## config.mk

```make
export PLATFORM = ihp-sg13g2
export DESIGN_NAME = uart_tx_param
export DESIGN_NICKNAME = d
export VERILOG_FILES = /design/src/rtl/uart_pkg.sv /design/src/rtl/uart_baud_cnt.sv /design/src/rtl/uart_tx_param.sv
export SDC_FILE = /design/constraint.sdc
export NUM_CORES = 1
export LEC_CHECK = 0
export ABC_AREA = 1
export BUFFER_PORTS_ARGS = -buffer_cell sg13g2_buf_2
export CORE_AREA = 25 25 88 91
export DETAILED_ROUTE_END_ITERATION = 10
export DIE_AREA = 0 0 113 116
export PLACE_DENSITY_LB_ADDON = 0.3
export SYNTH_ARGS = -nofsm -noshare
export SYNTH_HDL_FRONTEND = slang
export SYNTH_SLANG_ARGS = --single-unit
```

## constraint.sdc

```tcl
create_clock -name clk -period 0.9 [get_ports clk]
set_input_delay 0.135 -clock clk [delete_from_list [all_inputs] [get_ports clk]]
set_output_delay 0.135 -clock clk [all_outputs]
set_load 0.05 [all_outputs]
```

## src/rtl/uart_pkg.sv

```systemverilog
// uart_pkg: shared types and encodings for the UART transmitter.
// Holds the FSM state enum and the parity_mode encodings.
package uart_pkg;

  typedef enum logic [2:0] {
    S_IDLE,
    S_START,
    S_DATA,
    S_PARITY,
    S_STOP
  } state_e;

  localparam logic [1:0] PAR_NONE = 2'b00;
  localparam logic [1:0] PAR_EVEN = 2'b01;
  localparam logic [1:0] PAR_ODD  = 2'b10;

  // 2'b11 is treated like PAR_NONE.
  function automatic logic par_active(
    input logic [1:0] mode
  );
    return (mode == PAR_EVEN) ||
           (mode == PAR_ODD);
  endfunction

endpackage

```

## src/rtl/uart_baud_cnt.sv

```systemverilog
// uart_baud_cnt: bit-period counter, pulses bit_end_o on the last
// clk of each serial bit.
// Ports: clk, reset (sync, high), en_i (count while high),
//        bit_end_o (last cycle of the current bit period).
module uart_baud_cnt #(
  parameter int CLKS_PER_BIT = 16
) (
  input  logic clk,
  input  logic reset,
  input  logic en_i,
  output logic bit_end_o
);

  localparam int CW =
    (CLKS_PER_BIT > 1) ?
    $clog2(CLKS_PER_BIT) : 1;

  logic [CW-1:0] cnt_q;
  logic [CW-1:0] cnt_d;

  assign bit_end_o = en_i &&
    (cnt_q == CW'(CLKS_PER_BIT - 1));

  // Held at zero while idle so the first bit
  // after acceptance gets a full period.
  always_comb begin
    cnt_d = cnt_q;
    if (!en_i || bit_end_o) begin
      cnt_d = '0;
    end else begin
      cnt_d = cnt_q + 1'b1;
    end
  end

  always_ff @(posedge clk) begin
    if (reset) begin
      cnt_q <= '0;
    end else begin
      cnt_q <= cnt_d;
    end
  end

endmodule

```

## src/rtl/uart_tx_param.sv

```systemverilog
// uart_tx_param: parameterised UART transmitter (start, LSB-first
// data, optional parity, 1-2 stop bits) with valid/ready request.
// Ports: clk, reset (sync, high), tx_valid/tx_ready handshake,
//   tx_data, parity_mode (00 none, 01 even, 10 odd, 11 none),
//   tx_out (idle high), busy, done (1-cycle pulse at frame end).
// Build option: define UART_TX_PARITY_EN to build the parity bit;
//   otherwise parity_mode is ignored and frames carry no parity.
module uart_tx_param #(
  parameter int DATA_WIDTH   = 8,
  parameter int CLKS_PER_BIT = 16,
  parameter int STOP_BITS    = 1
) (
  input  logic                  clk,
  input  logic                  reset,
  input  logic                  tx_valid,
  output logic                  tx_ready,
  input  logic [DATA_WIDTH-1:0] tx_data,
  input  logic [1:0]            parity_mode,
  output logic                  tx_out,
  output logic                  busy,
  output logic                  done
);

  import uart_pkg::*;

  localparam int IW = $clog2(DATA_WIDTH);

  state_e                state_q;
  state_e                state_d;
  logic [DATA_WIDTH-1:0] shreg_q;
  logic [DATA_WIDTH-1:0] shreg_d;
  logic [IW-1:0]         idx_q;
  logic [IW-1:0]         idx_d;
  logic                  stop_q;
  logic                  stop_d;

  logic bit_end;
  logic accept;
  logic last_stop;
  logic last_data;

`ifdef UART_TX_PARITY_EN
  logic par_bit_q;
  logic par_bit_d;
  logic par_en_q;
  logic par_en_d;
`else
  logic unused_parity;
  assign unused_parity = ^parity_mode;
`endif

  uart_baud_cnt #(
    .CLKS_PER_BIT (CLKS_PER_BIT)
  ) u_baud (
    .clk       (clk),
    .reset     (reset),
    .en_i      (state_q != S_IDLE),
    .bit_end_o (bit_end)
  );

  assign accept    = tx_valid && tx_ready;
  assign last_data =
    (idx_q == IW'(DATA_WIDTH - 1));
  // stop_q marks that the first of two
  // stop bits has already gone out.
  assign last_stop =
    (STOP_BITS == 1) || stop_q;

  always_ff @(posedge clk) begin
    if (reset) begin
      state_q   <= S_IDLE;
      shreg_q   <= '0;
      idx_q     <= '0;
      stop_q    <= 1'b0;
`ifdef UART_TX_PARITY_EN
      par_bit_q <= 1'b0;
      par_en_q  <= 1'b0;
`endif
    end else begin
      state_q   <= state_d;
      shreg_q   <= shreg_d;
      idx_q     <= idx_d;
      stop_q    <= stop_d;
`ifdef UART_TX_PARITY_EN
      par_bit_q <= par_bit_d;
      par_en_q  <= par_en_d;
`endif
    end
  end

  always_comb begin
    state_d   = state_q;
    shreg_d   = shreg_q;
    idx_d     = idx_q;
    stop_d    = stop_q;
`ifdef UART_TX_PARITY_EN
    par_bit_d = par_bit_q;
    par_en_d  = par_en_q;
`endif
    unique case (state_q)
      S_IDLE: begin
        if (accept) begin
          state_d   = S_START;
          shreg_d   = tx_data;
          idx_d     = '0;
          stop_d    = 1'b0;
`ifdef UART_TX_PARITY_EN
          // Parity is fixed at acceptance so
          // later input changes cannot leak in.
          par_en_d  = par_active(parity_mode);
          par_bit_d = (^tx_data) ^
            (parity_mode == PAR_ODD);
`endif
        end
      end
      S_START: begin
        if (bit_end) begin
          state_d = S_DATA;
        end
      end
      S_DATA: begin
        if (bit_end) begin
          shreg_d = shreg_q >> 1;
          idx_d   = idx_q + 1'b1;
          if (last_data) begin
`ifdef UART_TX_PARITY_EN
            state_d = par_en_q ?
              S_PARITY : S_STOP;
`else
            state_d = S_STOP;
`endif
          end
        end
      end
`ifdef UART_TX_PARITY_EN
      S_PARITY: begin
        if (bit_end) begin
          state_d = S_STOP;
        end
      end
`endif
      S_STOP: begin
        if (bit_end) begin
          if (last_stop) begin
            state_d = S_IDLE;
          end else begin
            stop_d = 1'b1;
          end
        end
      end
      default: begin
        state_d = S_IDLE;
      end
    endcase
  end

  always_comb begin
    tx_out   = 1'b1;
    tx_ready = (state_q == S_IDLE);
    busy     = (state_q != S_IDLE);
    done     = (state_q == S_STOP) &&
               bit_end && last_stop;
    unique case (state_q)
      S_START: tx_out = 1'b0;
      S_DATA:  tx_out = shreg_q[0];
`ifdef UART_TX_PARITY_EN
      S_PARITY: tx_out = par_bit_q;
`endif
      default: tx_out = 1'b1;
    endcase
  end

endmodule
```

==> key figures, run 1 <==
Floorplan
  – Die area: approximately 0.013 sq mm
  – Site Rows: 17
  – Starting density of the core: 45.2%
  – Die Y: 116 um
  – # IOs: 17
  – DIE WIDTH: about 110 um
  – Tap cell count: 0
  – Total core area: between 0.004 and 0.005 sq mm

Yosys
  – Post-Syn Instances: approximately 130
  – Yosys Warn Count: 1
  – Seq/Total Area, Yosys: 48.7%
  – Synth top area share: between 40% and 50%
  – Post-synthesis xor/xnor area fraction: 0%
  – Synthesized flop and latch total: 18
  – Syn Area/Cell: around 14 sq um
  – Multiplexer share of the synthesized area: 0%
  – Complex-gate fraction of the synthesized area: a little over an eighth
  – Top cells by area, synth: dfrbpq_1 49%, a21oi_1 11%, nand2_1 10%, nor2_1 8.0%, inv_1 6.3%
  – Top_reg_cell synth: dfrbpq_1
  – Synthesized area: 0.00181 sq mm
  – Yosys cell types: 19
  – Simple-gate portion of the synthesized area: 28.5%
  – Area leader, netlist: dfrbpq_1
  – Main combinational cell family by area after synthesis: simple AND/OR/NAND/NOR gates
  – Synth top cells by count: 25 x nand2_1, 21 x a21oi_1, 21 x inv_1, 20 x nor2_1, 18 x dfrbpq_1
  – Cell with the most instances after synthesis: nand2_1

Final layout
  – Post-layout net count: between 200 and 250
  – Area grow syn2layout: 45.2%
  – Diodes inserted: 0
  – Post-layout util: approximately 66%
  – Share of post-route cells with drive strength above 1: 40.7%

Worst setup path
  – Largest delay share family, worst path: simple AND/OR/NAND/NOR gates
  – Slowest stage delay, CP: 0.20 ns
  – Cell mode on critical path: nand2_2
  – Slowest cell on crit path: dfrbpq_2
  – R2R depth: 9
  – WS Path Type: register to register
  – CP max FO: 7
  – Crit end category: register
  – Worst-path cell chain: inv_2 -> nor3_2 -> nor2b_1 -> nor2b_2 -> nand2_2 -> buf_8 -> nand2_2 -> nand2_2 -> a21oi_2
  – Worst Path Buf+Inv: 2
  – Crit path DAT: 1.09 ns
  – Startpoint types: register
  – Crit path required time: just under 1 ns
  – Worst path depth: 9

CTS
  – Hold-fix buffers, CTS: 0
  – Clock buffer depth: 2
  – Num CTS Buffers: 5
  – CTS tree: done
  – Clock latency on the worst-skew pair: around 0.19 ns
  – Worst-path clk slew: about 0.06 ns
  – Htree depth: 2
  – Clk root buf: buf_2
  – CTS Sinks: 18

Min path
  – Worst Hold Class: input port to register
  – Hold Path Stages: 2

Detailed routing
  – Wirelength per Cell: about 17 um
  – Routed Antenna Nets: 0
  – Initial DRC Count: ~80
  – DRT Pass-1 Iters: 4
  – Via count: about 990
  – Vias per inst: 4.85
  – DRT Wirelength: around 3500 um
  – Drc violations: 0

Placed design
  – Post-DP HPWL: 2530 um
  – Routability Congestion: approximately 0.46
  – Setup WS pre-CTS: -0.0404 ns
  – Port bufs: 14

Run
  – Max Cap Violations: 0

Timing
  – Final worst path period share: 114%
  – Max Slew Vio Count: 0
  – Worst Max-Slew Pin Slew: 0.149 ns
  – Final setup violation count: 17
  – Final worst path period need: slightly above 1 ns
  – Relative slew slack: 94.0%
  – RSZ-0062 raised after global routing: yes
  – Final setup skew: 0.0111 ns
  – Max-fanout violation count: 0
  – Setup ws final: -0.126 ns
  – Worst hold slack: approximately 0.10 ns
  – Max Fclk: 975 MHz
  – Hold Fails Final Rpt: 0

GRT
  – Global-route wire length before repair: 5770 um
  – Vias in the first global route: between 1000 and 1500
  – Initial antenna violation count: 0
  – Overall Global Routing Usage: 4.05%
  – Grt total ovfl: 0
  – Largest net degree at the start of global routing: 9

Status
  – Status: complete, but fails checks
  – Failing checks: negative setup slack

Power
  – Power Density: roughly 1300 mW/mm^2
  – Overall power: roughly 3.4 mW
  – Leak: 105 nW
  – Max rail drop VDD: about 12 mV
## flip-flops by register name, summed over array words and instances, names as in the netlist
register / count
state_q: 3
shreg_q: 8
u_baud.cnt_q: 4
idx_q: 3
## power breakdown
part	switching [mW]	internal (mW)
clock network	0.183	0.129
logic	0.919	0.742
registers	0.0652	1.35
## repair_timing
item / in CTS / in global routing
pin swaps: 9 / 6
gates resized for setup: 38 / 17
setup buffers: 10 / 1
setup endpoints to repair: 17 / 20
## worst reg2reg max path, stage by stage (launching register included)
cell      delay [ns]
dfrbpq_2        0.20
inv_2           0.03
nor3_2          0.13
nor2b_1         0.07
nor2b_2         0.10
nand2_2         0.11
buf_8           0.12
nand2_2         0.03
nand2_2         0.04
a21oi_2         0.06
## layout by cell type, fill, tap and decap left out, types with 5 or more instances in the layout
| master | netlist | layout |
|---|---|---|
| buf_1 | 1 | 24 |
| buf_2 | 1 | 22 |
| nand2_2 | 3 | 21 |
| tiehi | 1 | 18 |
| inv_1 | 21 | 17 |
| nor2_1 | 20 | 17 |
| dfrbpq_1 | 18 | 13 |
| a21oi_1 | 21 | 12 |
| a21oi_2 | 0 | 9 |
| nand2_1 | 25 | 7 |
| buf_8 | 1 | 7 |
| inv_2 | 2 | 5 |
| nor2_2 | 2 | 5 |
| dfrbpq_2 | 0 | 5 |
## area by class of cell
type	instances	area, sq um
inverters	23	151
clock inverters	2	10.9
flip-flops and latches	18	891
multi-input cells	88	878
clock buffers	6	52.6
repair buffers	49	515
tie cells	18	131
fillers	201	1380
## path summary, 6_finish.rpt
check	from	end	slack [ns]
worst max register to register	u_baud.cnt_q[2]	shreg_q[2]	-0.13
worst max-delay path	u_baud.cnt_q[2]	shreg_q[2]	-0.13
worst min-delay path	reset	shreg_q[7]	0.10
worst min register to register	idx_q[2]	idx_q[2]	0.30
## stage by stage
stage / instance area, sq um / std cells / setup TNS [ns]
final: 2630 / 204 / -1.52
after global routing: 2630 / 204 / -2.99
after CTS: 2560 / 203 / -1.10
after detailed placement: 2250 / 185 / -0.298
after global placement: 2250 / 185 / -0.0665
after floorplan: 1940 / 150 / -3.22
## kinds of logic (layout without fill, tap and decap cells)
group           after synthesis  in the layout
compound gates               26             26
buf+inv                      26             80
flops                        18             18
other cells                   1             18
simple gates                 62             62
## layer usage
layer   up-vias  GRT usage (%)  wire length [um]
Metal3       24           5.71              1220
Metal1      549              -                 -
Metal5        -              0                 0
Metal4        0              0               115
Metal2      416           11.0              2200
No activity file was read; power rests on OpenSTA's default activity.
==> run 2: changes to the inputs <==
==> constraint.sdc (replaced) <==
create_clock -name clk -period 0.9 [get_ports clk]
set_input_delay 0.135 -clock clk [delete_from_list [all_inputs] [get_ports clk]]
set_output_delay 0.135 -clock clk [all_outputs]
set_load 0.02 [all_outputs]
==> run 2 against run 1 <==
Compared with the run above: combinational power is 11% lower; power is 5.5% lower; the flow still finishes with violations (negative setup slack); critical path type unchanged; die area stayed put; register-to-register slack better by 0.04 ns; maximum frequency is 4.4% higher; critical path depth stayed put; design area is 0.90% lower.
==> key figures, run 2 (same netlist as run 1, synthesis figures left out) <==
Detailed routing
  – Wirelength per Cell: about 18 um
  – Wl on Metal2: between 2000 and 2500 um
  – DR WL Metal4: between 90 and 100 um
  – Drc violations: 0
  – Initial DRC Count: just under 70
  – Routed Antenna Nets: 0
  – Metal3 routed WL: 1170 um
  – DRT Wirelength: around 3500 um
  – Via count: 959
  – DRT Pass-1 Iters: 4
  – Vias per inst: just under 5

Timing
  – Final worst path period share: 109%
  – Worst Max-Slew Pin Slew: 0.154 ns
  – Final setup skew: roughly 0.0086 ns
  – Relative slew slack: around 94%
  – Hold Fails Final Rpt: 0
  – Max-fanout violation count: 0
  – Final worst path period need: 0.983 ns
  – RSZ-0062 raised after global routing: yes
  – Setup ws final: -0.0826 ns
  – Max Slew Vio Count: 0
  – Max Fclk: 1020 MHz
  – Final setup violation count: 16

Final layout
  – Diodes inserted: 0
  – Post-layout util: around two thirds
  – Fill cells: ~210
  – Fin cells: between 150 and 200
  – Reg area: around 890 sq um
  – Share of post-route cells with drive strength above 1: between 40% and 50%
  – Most frequent cells in the layout: 22 x buf_2, 21 x nand2_2, 18 x buf_1, 18 x tiehi, 17 x nor2_1
  – Multi-input combinational cell area: about 870 sq um
  – Post-layout net count: between 200 and 250
  – Most common cell after layout, fill and taps aside: buf_2
  – Area grow syn2layout: 43.9%
  – Number of flip-flops under the largest register name: 8
  – Largest Register: shreg_q
  – Top Registers: shreg_q (8), u_baud.cnt_q (4)

Run
  – Max Cap Violations: 0

Power
  – Power Density: between 1000 and 1500 mW/mm^2
  – Max rail drop VDD: 8.56 mV
  – Leak: around 100 nW
  – Overall power: around 3.2 mW

Worst setup path
  – Startpoint types: register
  – CP max FO: 7
  – Crit end category: register
  – Crit path DAT: ~1.1 ns
  – Crit path required time: a little under 1 ns
  – WS Path Type: register to register
  – R2R depth: 9

Floorplan
  – Site Rows: 17
  – Die Y: 116 um
  – Die area: between 0.01 and 0.015 sq mm
  – Starting density of the core: between 40% and 50%
  – Total core area: 0.00401 sq mm
  – DIE WIDTH: 113 um
  – # IOs: 17
  – Tap cell count: 0

Placed design
  – Routability Congestion: between 0.4 and 0.5
  – Setup WS pre-CTS: -0.0402 ns
  – Post-DP HPWL: about 2500 um
  – Port bufs: 14
  – Placed cell count: about 180

CTS
  – Num CTS Buffers: 5
  – Clock latency on the worst-skew pair: 0.19 ns
  – Htree depth: 2
  – CTS Sinks: 18
  – CTS tree: done
  – Clock buffer depth: 2
  – Clk root buf: buf_2
  – Worst-path clk slew: about 0.060 ns

GRT
  – Overall Global Routing Usage: 4.01%
  – Global-route wire length before repair: a little under 6000 um
  – Vias in the first global route: just over 1000
  – Largest net degree at the start of global routing: 9
  – Grt total ovfl: 0
  – Initial antenna violation count: 0

Status
  – Status: complete, but fails checks
  – Failing checks: negative setup slack

Min path
  – Worst Hold Class: input port to register
  – Hold Path Stages: 2
## run 2: cell types whose count changed in the layout (fill, tap and decap cells not counted)
| cell | change |
|---|---|
| dfrbpq_2 | +2 |
| a21oi_1 | +1 |
| inv_2 | +2 |
| dfrbpq_1 | -2 |
| inv_1 | -1 |
| inv_4 | -1 |
| a21oi_2 | -1 |
| buf_8 | +1 |
| buf_1 | -6 |
## run 2: cell type report
| class | instances | share of cell area (%) |
|---|---|---|
| flip-flops and latches | 18 | 34.3 |
| multi-input cells | 88 | 33.5 |
| repair buffers | 44 | 19.0 |
| inverters | 23 | 5.71 |
| tie cells | 18 | 5.01 |
| clock buffers | 6 | 2.02 |
| clock inverters | 2 | 0.418 |
## run 2: stage by stage
stage	hold WS, ns	setup TNS, ns	cell area (sq um)
finish	0.0996	-0.996	2610
global route	0.0725	-2.30	2610
CTS	0.0781	-0.964	2510
detailed placement	0.280	-0.262	2230
global placement	0.278	-0.0424	2230
floorplan	0.191	-0.330	1940
## run 2: routing by layer
layer | GRT usage, % | part of all wire (%)
Metal2 | 11.3 | 64
Metal3 | 5.38 | 34
Metal4 | 0 | 2.6
Metal5 | 0 | 0
## run 2: final timing paths
check | end | start | slack, ns
setup / recovery | shreg_q[4] | u_baud.cnt_q[1] | -0.08
hold / removal | shreg_q[7] | reset | 0.1
setup reg to reg | shreg_q[4] | u_baud.cnt_q[1] | -0.08
hold reg to reg | idx_q[2] | idx_q[2] | 0.30
## run 2: repair_timing
action / CTS / global route
hold buffers: 0 / 0
hold endpoints to repair: 0 / 0
pin swaps: 4 / 5
gates resized for setup: 34 / 23
setup endpoints to repair: 16 / 20
setup buffers: 10 / 0
## run 2: critical path: stages (launching register included)
cell	delay, ns
dfrbpq_2	0.20
nand2_2	0.06
nor3_2	0.11
nor2b_1	0.07
nor2b_2	0.09
nand2_2	0.09
buf_8	0.11
nand2_2	0.04
nand2_2	0.05
a21oi_2	0.05
## run 2: power by group
part,internal (mW),total (mW),switching [mW]
Sequential,1.36,1.43,0.0721
Clock,0.129,0.309,0.179
Combinational,0.673,1.47,0.794
Total,2.16,3.20,1.05
==> run 3: changes to the inputs <==
--- a/config.mk
+++ b/config.mk
@@ -5,11 +5,11 @@
 export SDC_FILE = /design/constraint.sdc
 export NUM_CORES = 1
 export LEC_CHECK = 0
-export ABC_AREA = 1
 export BUFFER_PORTS_ARGS = -buffer_cell sg13g2_buf_2
 export CORE_AREA = 25 25 88 91
 export DETAILED_ROUTE_END_ITERATION = 10
 export DIE_AREA = 0 0 113 116
+export GPL_TIMING_DRIVEN = 0
 export PLACE_DENSITY_LB_ADDON = 0.3
 export SYNTH_ARGS = -nofsm -noshare
 export SYNTH_HDL_FRONTEND = slang
==> run 3 against run 2 <==
Compared with the run above: the flow still finishes with violations (negative setup slack); critical path depth down 5; design area about the same; power down 50%; synthesized area down 2.4%; worst hold slack better by 0.0049 ns; die area unchanged; clock power up 3%; combinational power down 89%; register-to-register slack worse by 0.06 ns; critical endpoint is now done; largest cell class unchanged; largest power group is now registers; highest routed layer unchanged.
==> key figures, run 3 <==
Floorplan
  – Starting density of the core: ~44%
  – Tap cell count: 0
  – Die area: 0.0131 sq mm
  – Total core area: between 0.004 and 0.005 sq mm
  – DIE WIDTH: about 110 um
  – # IOs: 17
  – Die Y: 116 um
  – Site Rows: 17

GRT
  – Overall Global Routing Usage: 4.31%
  – Largest net degree at the start of global routing: 9
  – Grt total ovfl: 0
  – Vias in the first global route: approximately 950
  – Global-route wire length before repair: 6010 um
  – Initial antenna violation count: 0

Detailed routing
  – Drc violations: 0
  – Via count: a little over 1000
  – DRT Pass-1 Iters: 4
  – Wl on Metal2: around 2200 um
  – Initial DRC Count: about 110
  – Max layer used: Metal4
  – DRT Wirelength: around 4200 um
  – DR WL Metal4: around 200 um
  – Metal3 routed WL: 1880 um
  – Wirelength per Cell: about 24 um
  – Routed Antenna Nets: 0
  – Vias per inst: between 5 and 6

Final layout
  – Post-layout util: about two thirds
  – Top Registers: shreg_q (8), u_baud.cnt_q (4)
  – Most common cell after layout, fill and taps aside: buf_2
  – Fin cells: 177
  – Largest Register: shreg_q
  – Final Cell Area: 0.00261 sq mm
  – Share of post-route cells with drive strength above 1: 30.5%
  – Diodes inserted: 0
  – Most frequent cells in the layout: 24 x buf_2, 22 x buf_1, 18 x tiehi, 13 x nor2_1, 11 x dfrbpq_1
  – Post-layout net count: between 150 and 200
  – Area grow syn2layout: 47.5%
  – Number of flip-flops under the largest register name: 8

Yosys
  – Seq/Total Area, Yosys: 49.9%
  – Post-Syn Instances: 106
  – Cell with the most instances after synthesis: dfrbpq_1
  – Top_reg_cell synth: dfrbpq_1
  – Synthesized flop and latch total: 18
  – Synth top cells by count: 18 x dfrbpq_1, 14 x nor2_1, 10 x a21oi_1, 8 x and3_1, 7 x a221oi_1
  – Simple-gate portion of the synthesized area: 25.9%
  – Yosys cell types: 27
  – Synthesized area: roughly 0.0018 sq mm
  – Syn Area/Cell: approximately 17 sq um
  – Synth top area share: between 40 and 50%
  – Area leader, netlist: dfrbpq_1
  – Multiplexer share of the synthesized area: 0%
  – Post-synthesis xor/xnor area fraction: approximately 3.3%
  – Top cells by area, synth: dfrbpq_1 50%, a221oi_1 5.7%, nor2_1 5.7%, and3_1 5.7%, a21oi_1 5.1%
  – Yosys Warn Count: 1
  – Complex-gate fraction of the synthesized area: between 10% and 20%
  – Main combinational cell family by area after synthesis: simple AND/OR/NAND/NOR gates

Worst setup path
  – Crit path required time: roughly 0.76 ns
  – Critical path launch point: u_baud.cnt_q[1]
  – Startpoint types: register
  – Flop-to-flop setup slack: -0.14 ns
  – Worst r2r src: state_q[1]
  – Largest delay share family, worst path: simple AND/OR/NAND/NOR gates
  – Slowest cell on crit path: dfrbpq_2
  – Cell mode on critical path: buf_2
  – WS Path Type: register to output pin
  – Crit end category: output pin
  – R2R depth: 6
  – Worst-path cell chain: buf_2 -> nand4_1 -> nor4_2 -> buf_2
  – Worst Path Buf+Inv: 2
  – CP max FO: 4
  – Crit path DAT: 0.93 ns
  – End of the worst register-to-register path: shreg_q[4]
  – Slowest stage delay, CP: 0.20 ns

CTS
  – Clock latency on the worst-skew pair: 0.20 ns
  – Clock buffer depth: 2
  – CTS Sinks: 18
  – CTS tree: done
  – Num CTS Buffers: 5
  – Hold-fix buffers, CTS: 0
  – Htree depth: 2
  – Worst-path clk slew: ~0.060 ns
  – Clk root buf: buf_2

Placed design
  – Post-DP HPWL: around 2600 um
  – Placed cell areas: ~0.0021 sq mm
  – Port bufs: 14
  – Routability Congestion: just under 0.5
  – Placed cell count: 142

Min path
  – WHS Endpoint: idx_q[1]
  – Worst Hold Class: input port to register
  – Hold Path Stages: 2
  – Hold Startpoint: reset

Timing
  – Setup ws final: -0.168 ns
  – RSZ-0062 raised after global routing: yes
  – Final worst path period share: 119%
  – Final worst path period need: ~1.1 ns
  – Max-fanout violation count: 0
  – Max Fclk: 937 MHz
  – Final setup skew: approximately 0.011 ns
  – Final setup violation count: 16
  – Worst Max-Slew Pin Slew: 0.183 ns
  – Hold Fails Final Rpt: 0
  – Max Slew Vio Count: 0
  – Relative slew slack: between 90% and 100%

Run
  – Max Cap Violations: 0

Status
  – Failing checks: negative setup slack
  – Status: complete, but fails checks

Power
  – Power Density: about 600 mW/mm^2
  – Max rail drop VDD: between 10 and 15 mV
  – Leak: 106 nW
-- run 3: worst max path at each step --
stage | endpoint | slack [ns] | cells past startpoint
global placement | shreg_q[5] | -0.12 | 5
CTS | shreg_q[4] | -0.15 | 6
finish | done | -0.17 | 4
detailed placement | shreg_q[4] | -0.33 | 6
global route | done | -0.26 | 4
floorplan | shreg_q[0] | -0.03 | 5
-- run 3: kinds of logic after synthesis --
| group | count (synthesis) |
|---|---|
| other | 1 |
| buffers and inverters | 11 |
| AOI/OAI and AO/OA | 24 |
| xor gates and xnor gates | 4 |
| DFF | 18 |
| and+or+nand+nor | 48 |
-- run 3: metrics by stage --
stage          hold WS, ns  setup slack (ns)  power (mW)  TNS [ns]
2_1_floorplan        0.194           -0.0320        1.21    -0.229
3_3_place_gp         0.278            -0.116        1.25     -1.12
3_5_place_dp         0.283            -0.328        1.25     -2.99
4_1_cts             0.0863            -0.148        1.59     -1.52
5_1_grt             0.0737            -0.263        1.67     -2.93
6_report             0.105            -0.168        1.60     -1.68
-- run 3: power by group --
| group | total, mW | internal [mW] | switching, mW |
|---|---|---|---|
| logic | 0.158 | 0.0771 | 0.0812 |
| clock network | 0.317 | 0.130 | 0.187 |
| registers | 1.13 | 1.12 | 0.0129 |
| total | 1.60 | 1.32 | 0.282 |
-- run 3: final cells by class --
| class | count | area, sq um |
|---|---|---|
| sequential | 18 | 894 |
| clock buffer | 6 | 52.6 |
| timing repair buffer | 47 | 586 |
| inverter | 5 | 38.1 |
| tie | 18 | 131 |
| multi-input combinational | 76 | 816 |
| clock inverter | 2 | 10.9 |
| fill | 198 | 1400 |
| buffer | 5 | 78.0 |
-- run 3: per-layer routing --
layer,up-vias,global-route usage [%]
Metal3,40,6.72
Metal2,472,10.8
Metal4,0,0.0703
Metal1,521,-
Metal5,-,0
-- run 3: repair_timing --
action	4_1_cts	5_1_grt
pin swaps	16	12
setup endpoints to repair	16	17
resized for setup	22	16
setup buffers	19	9
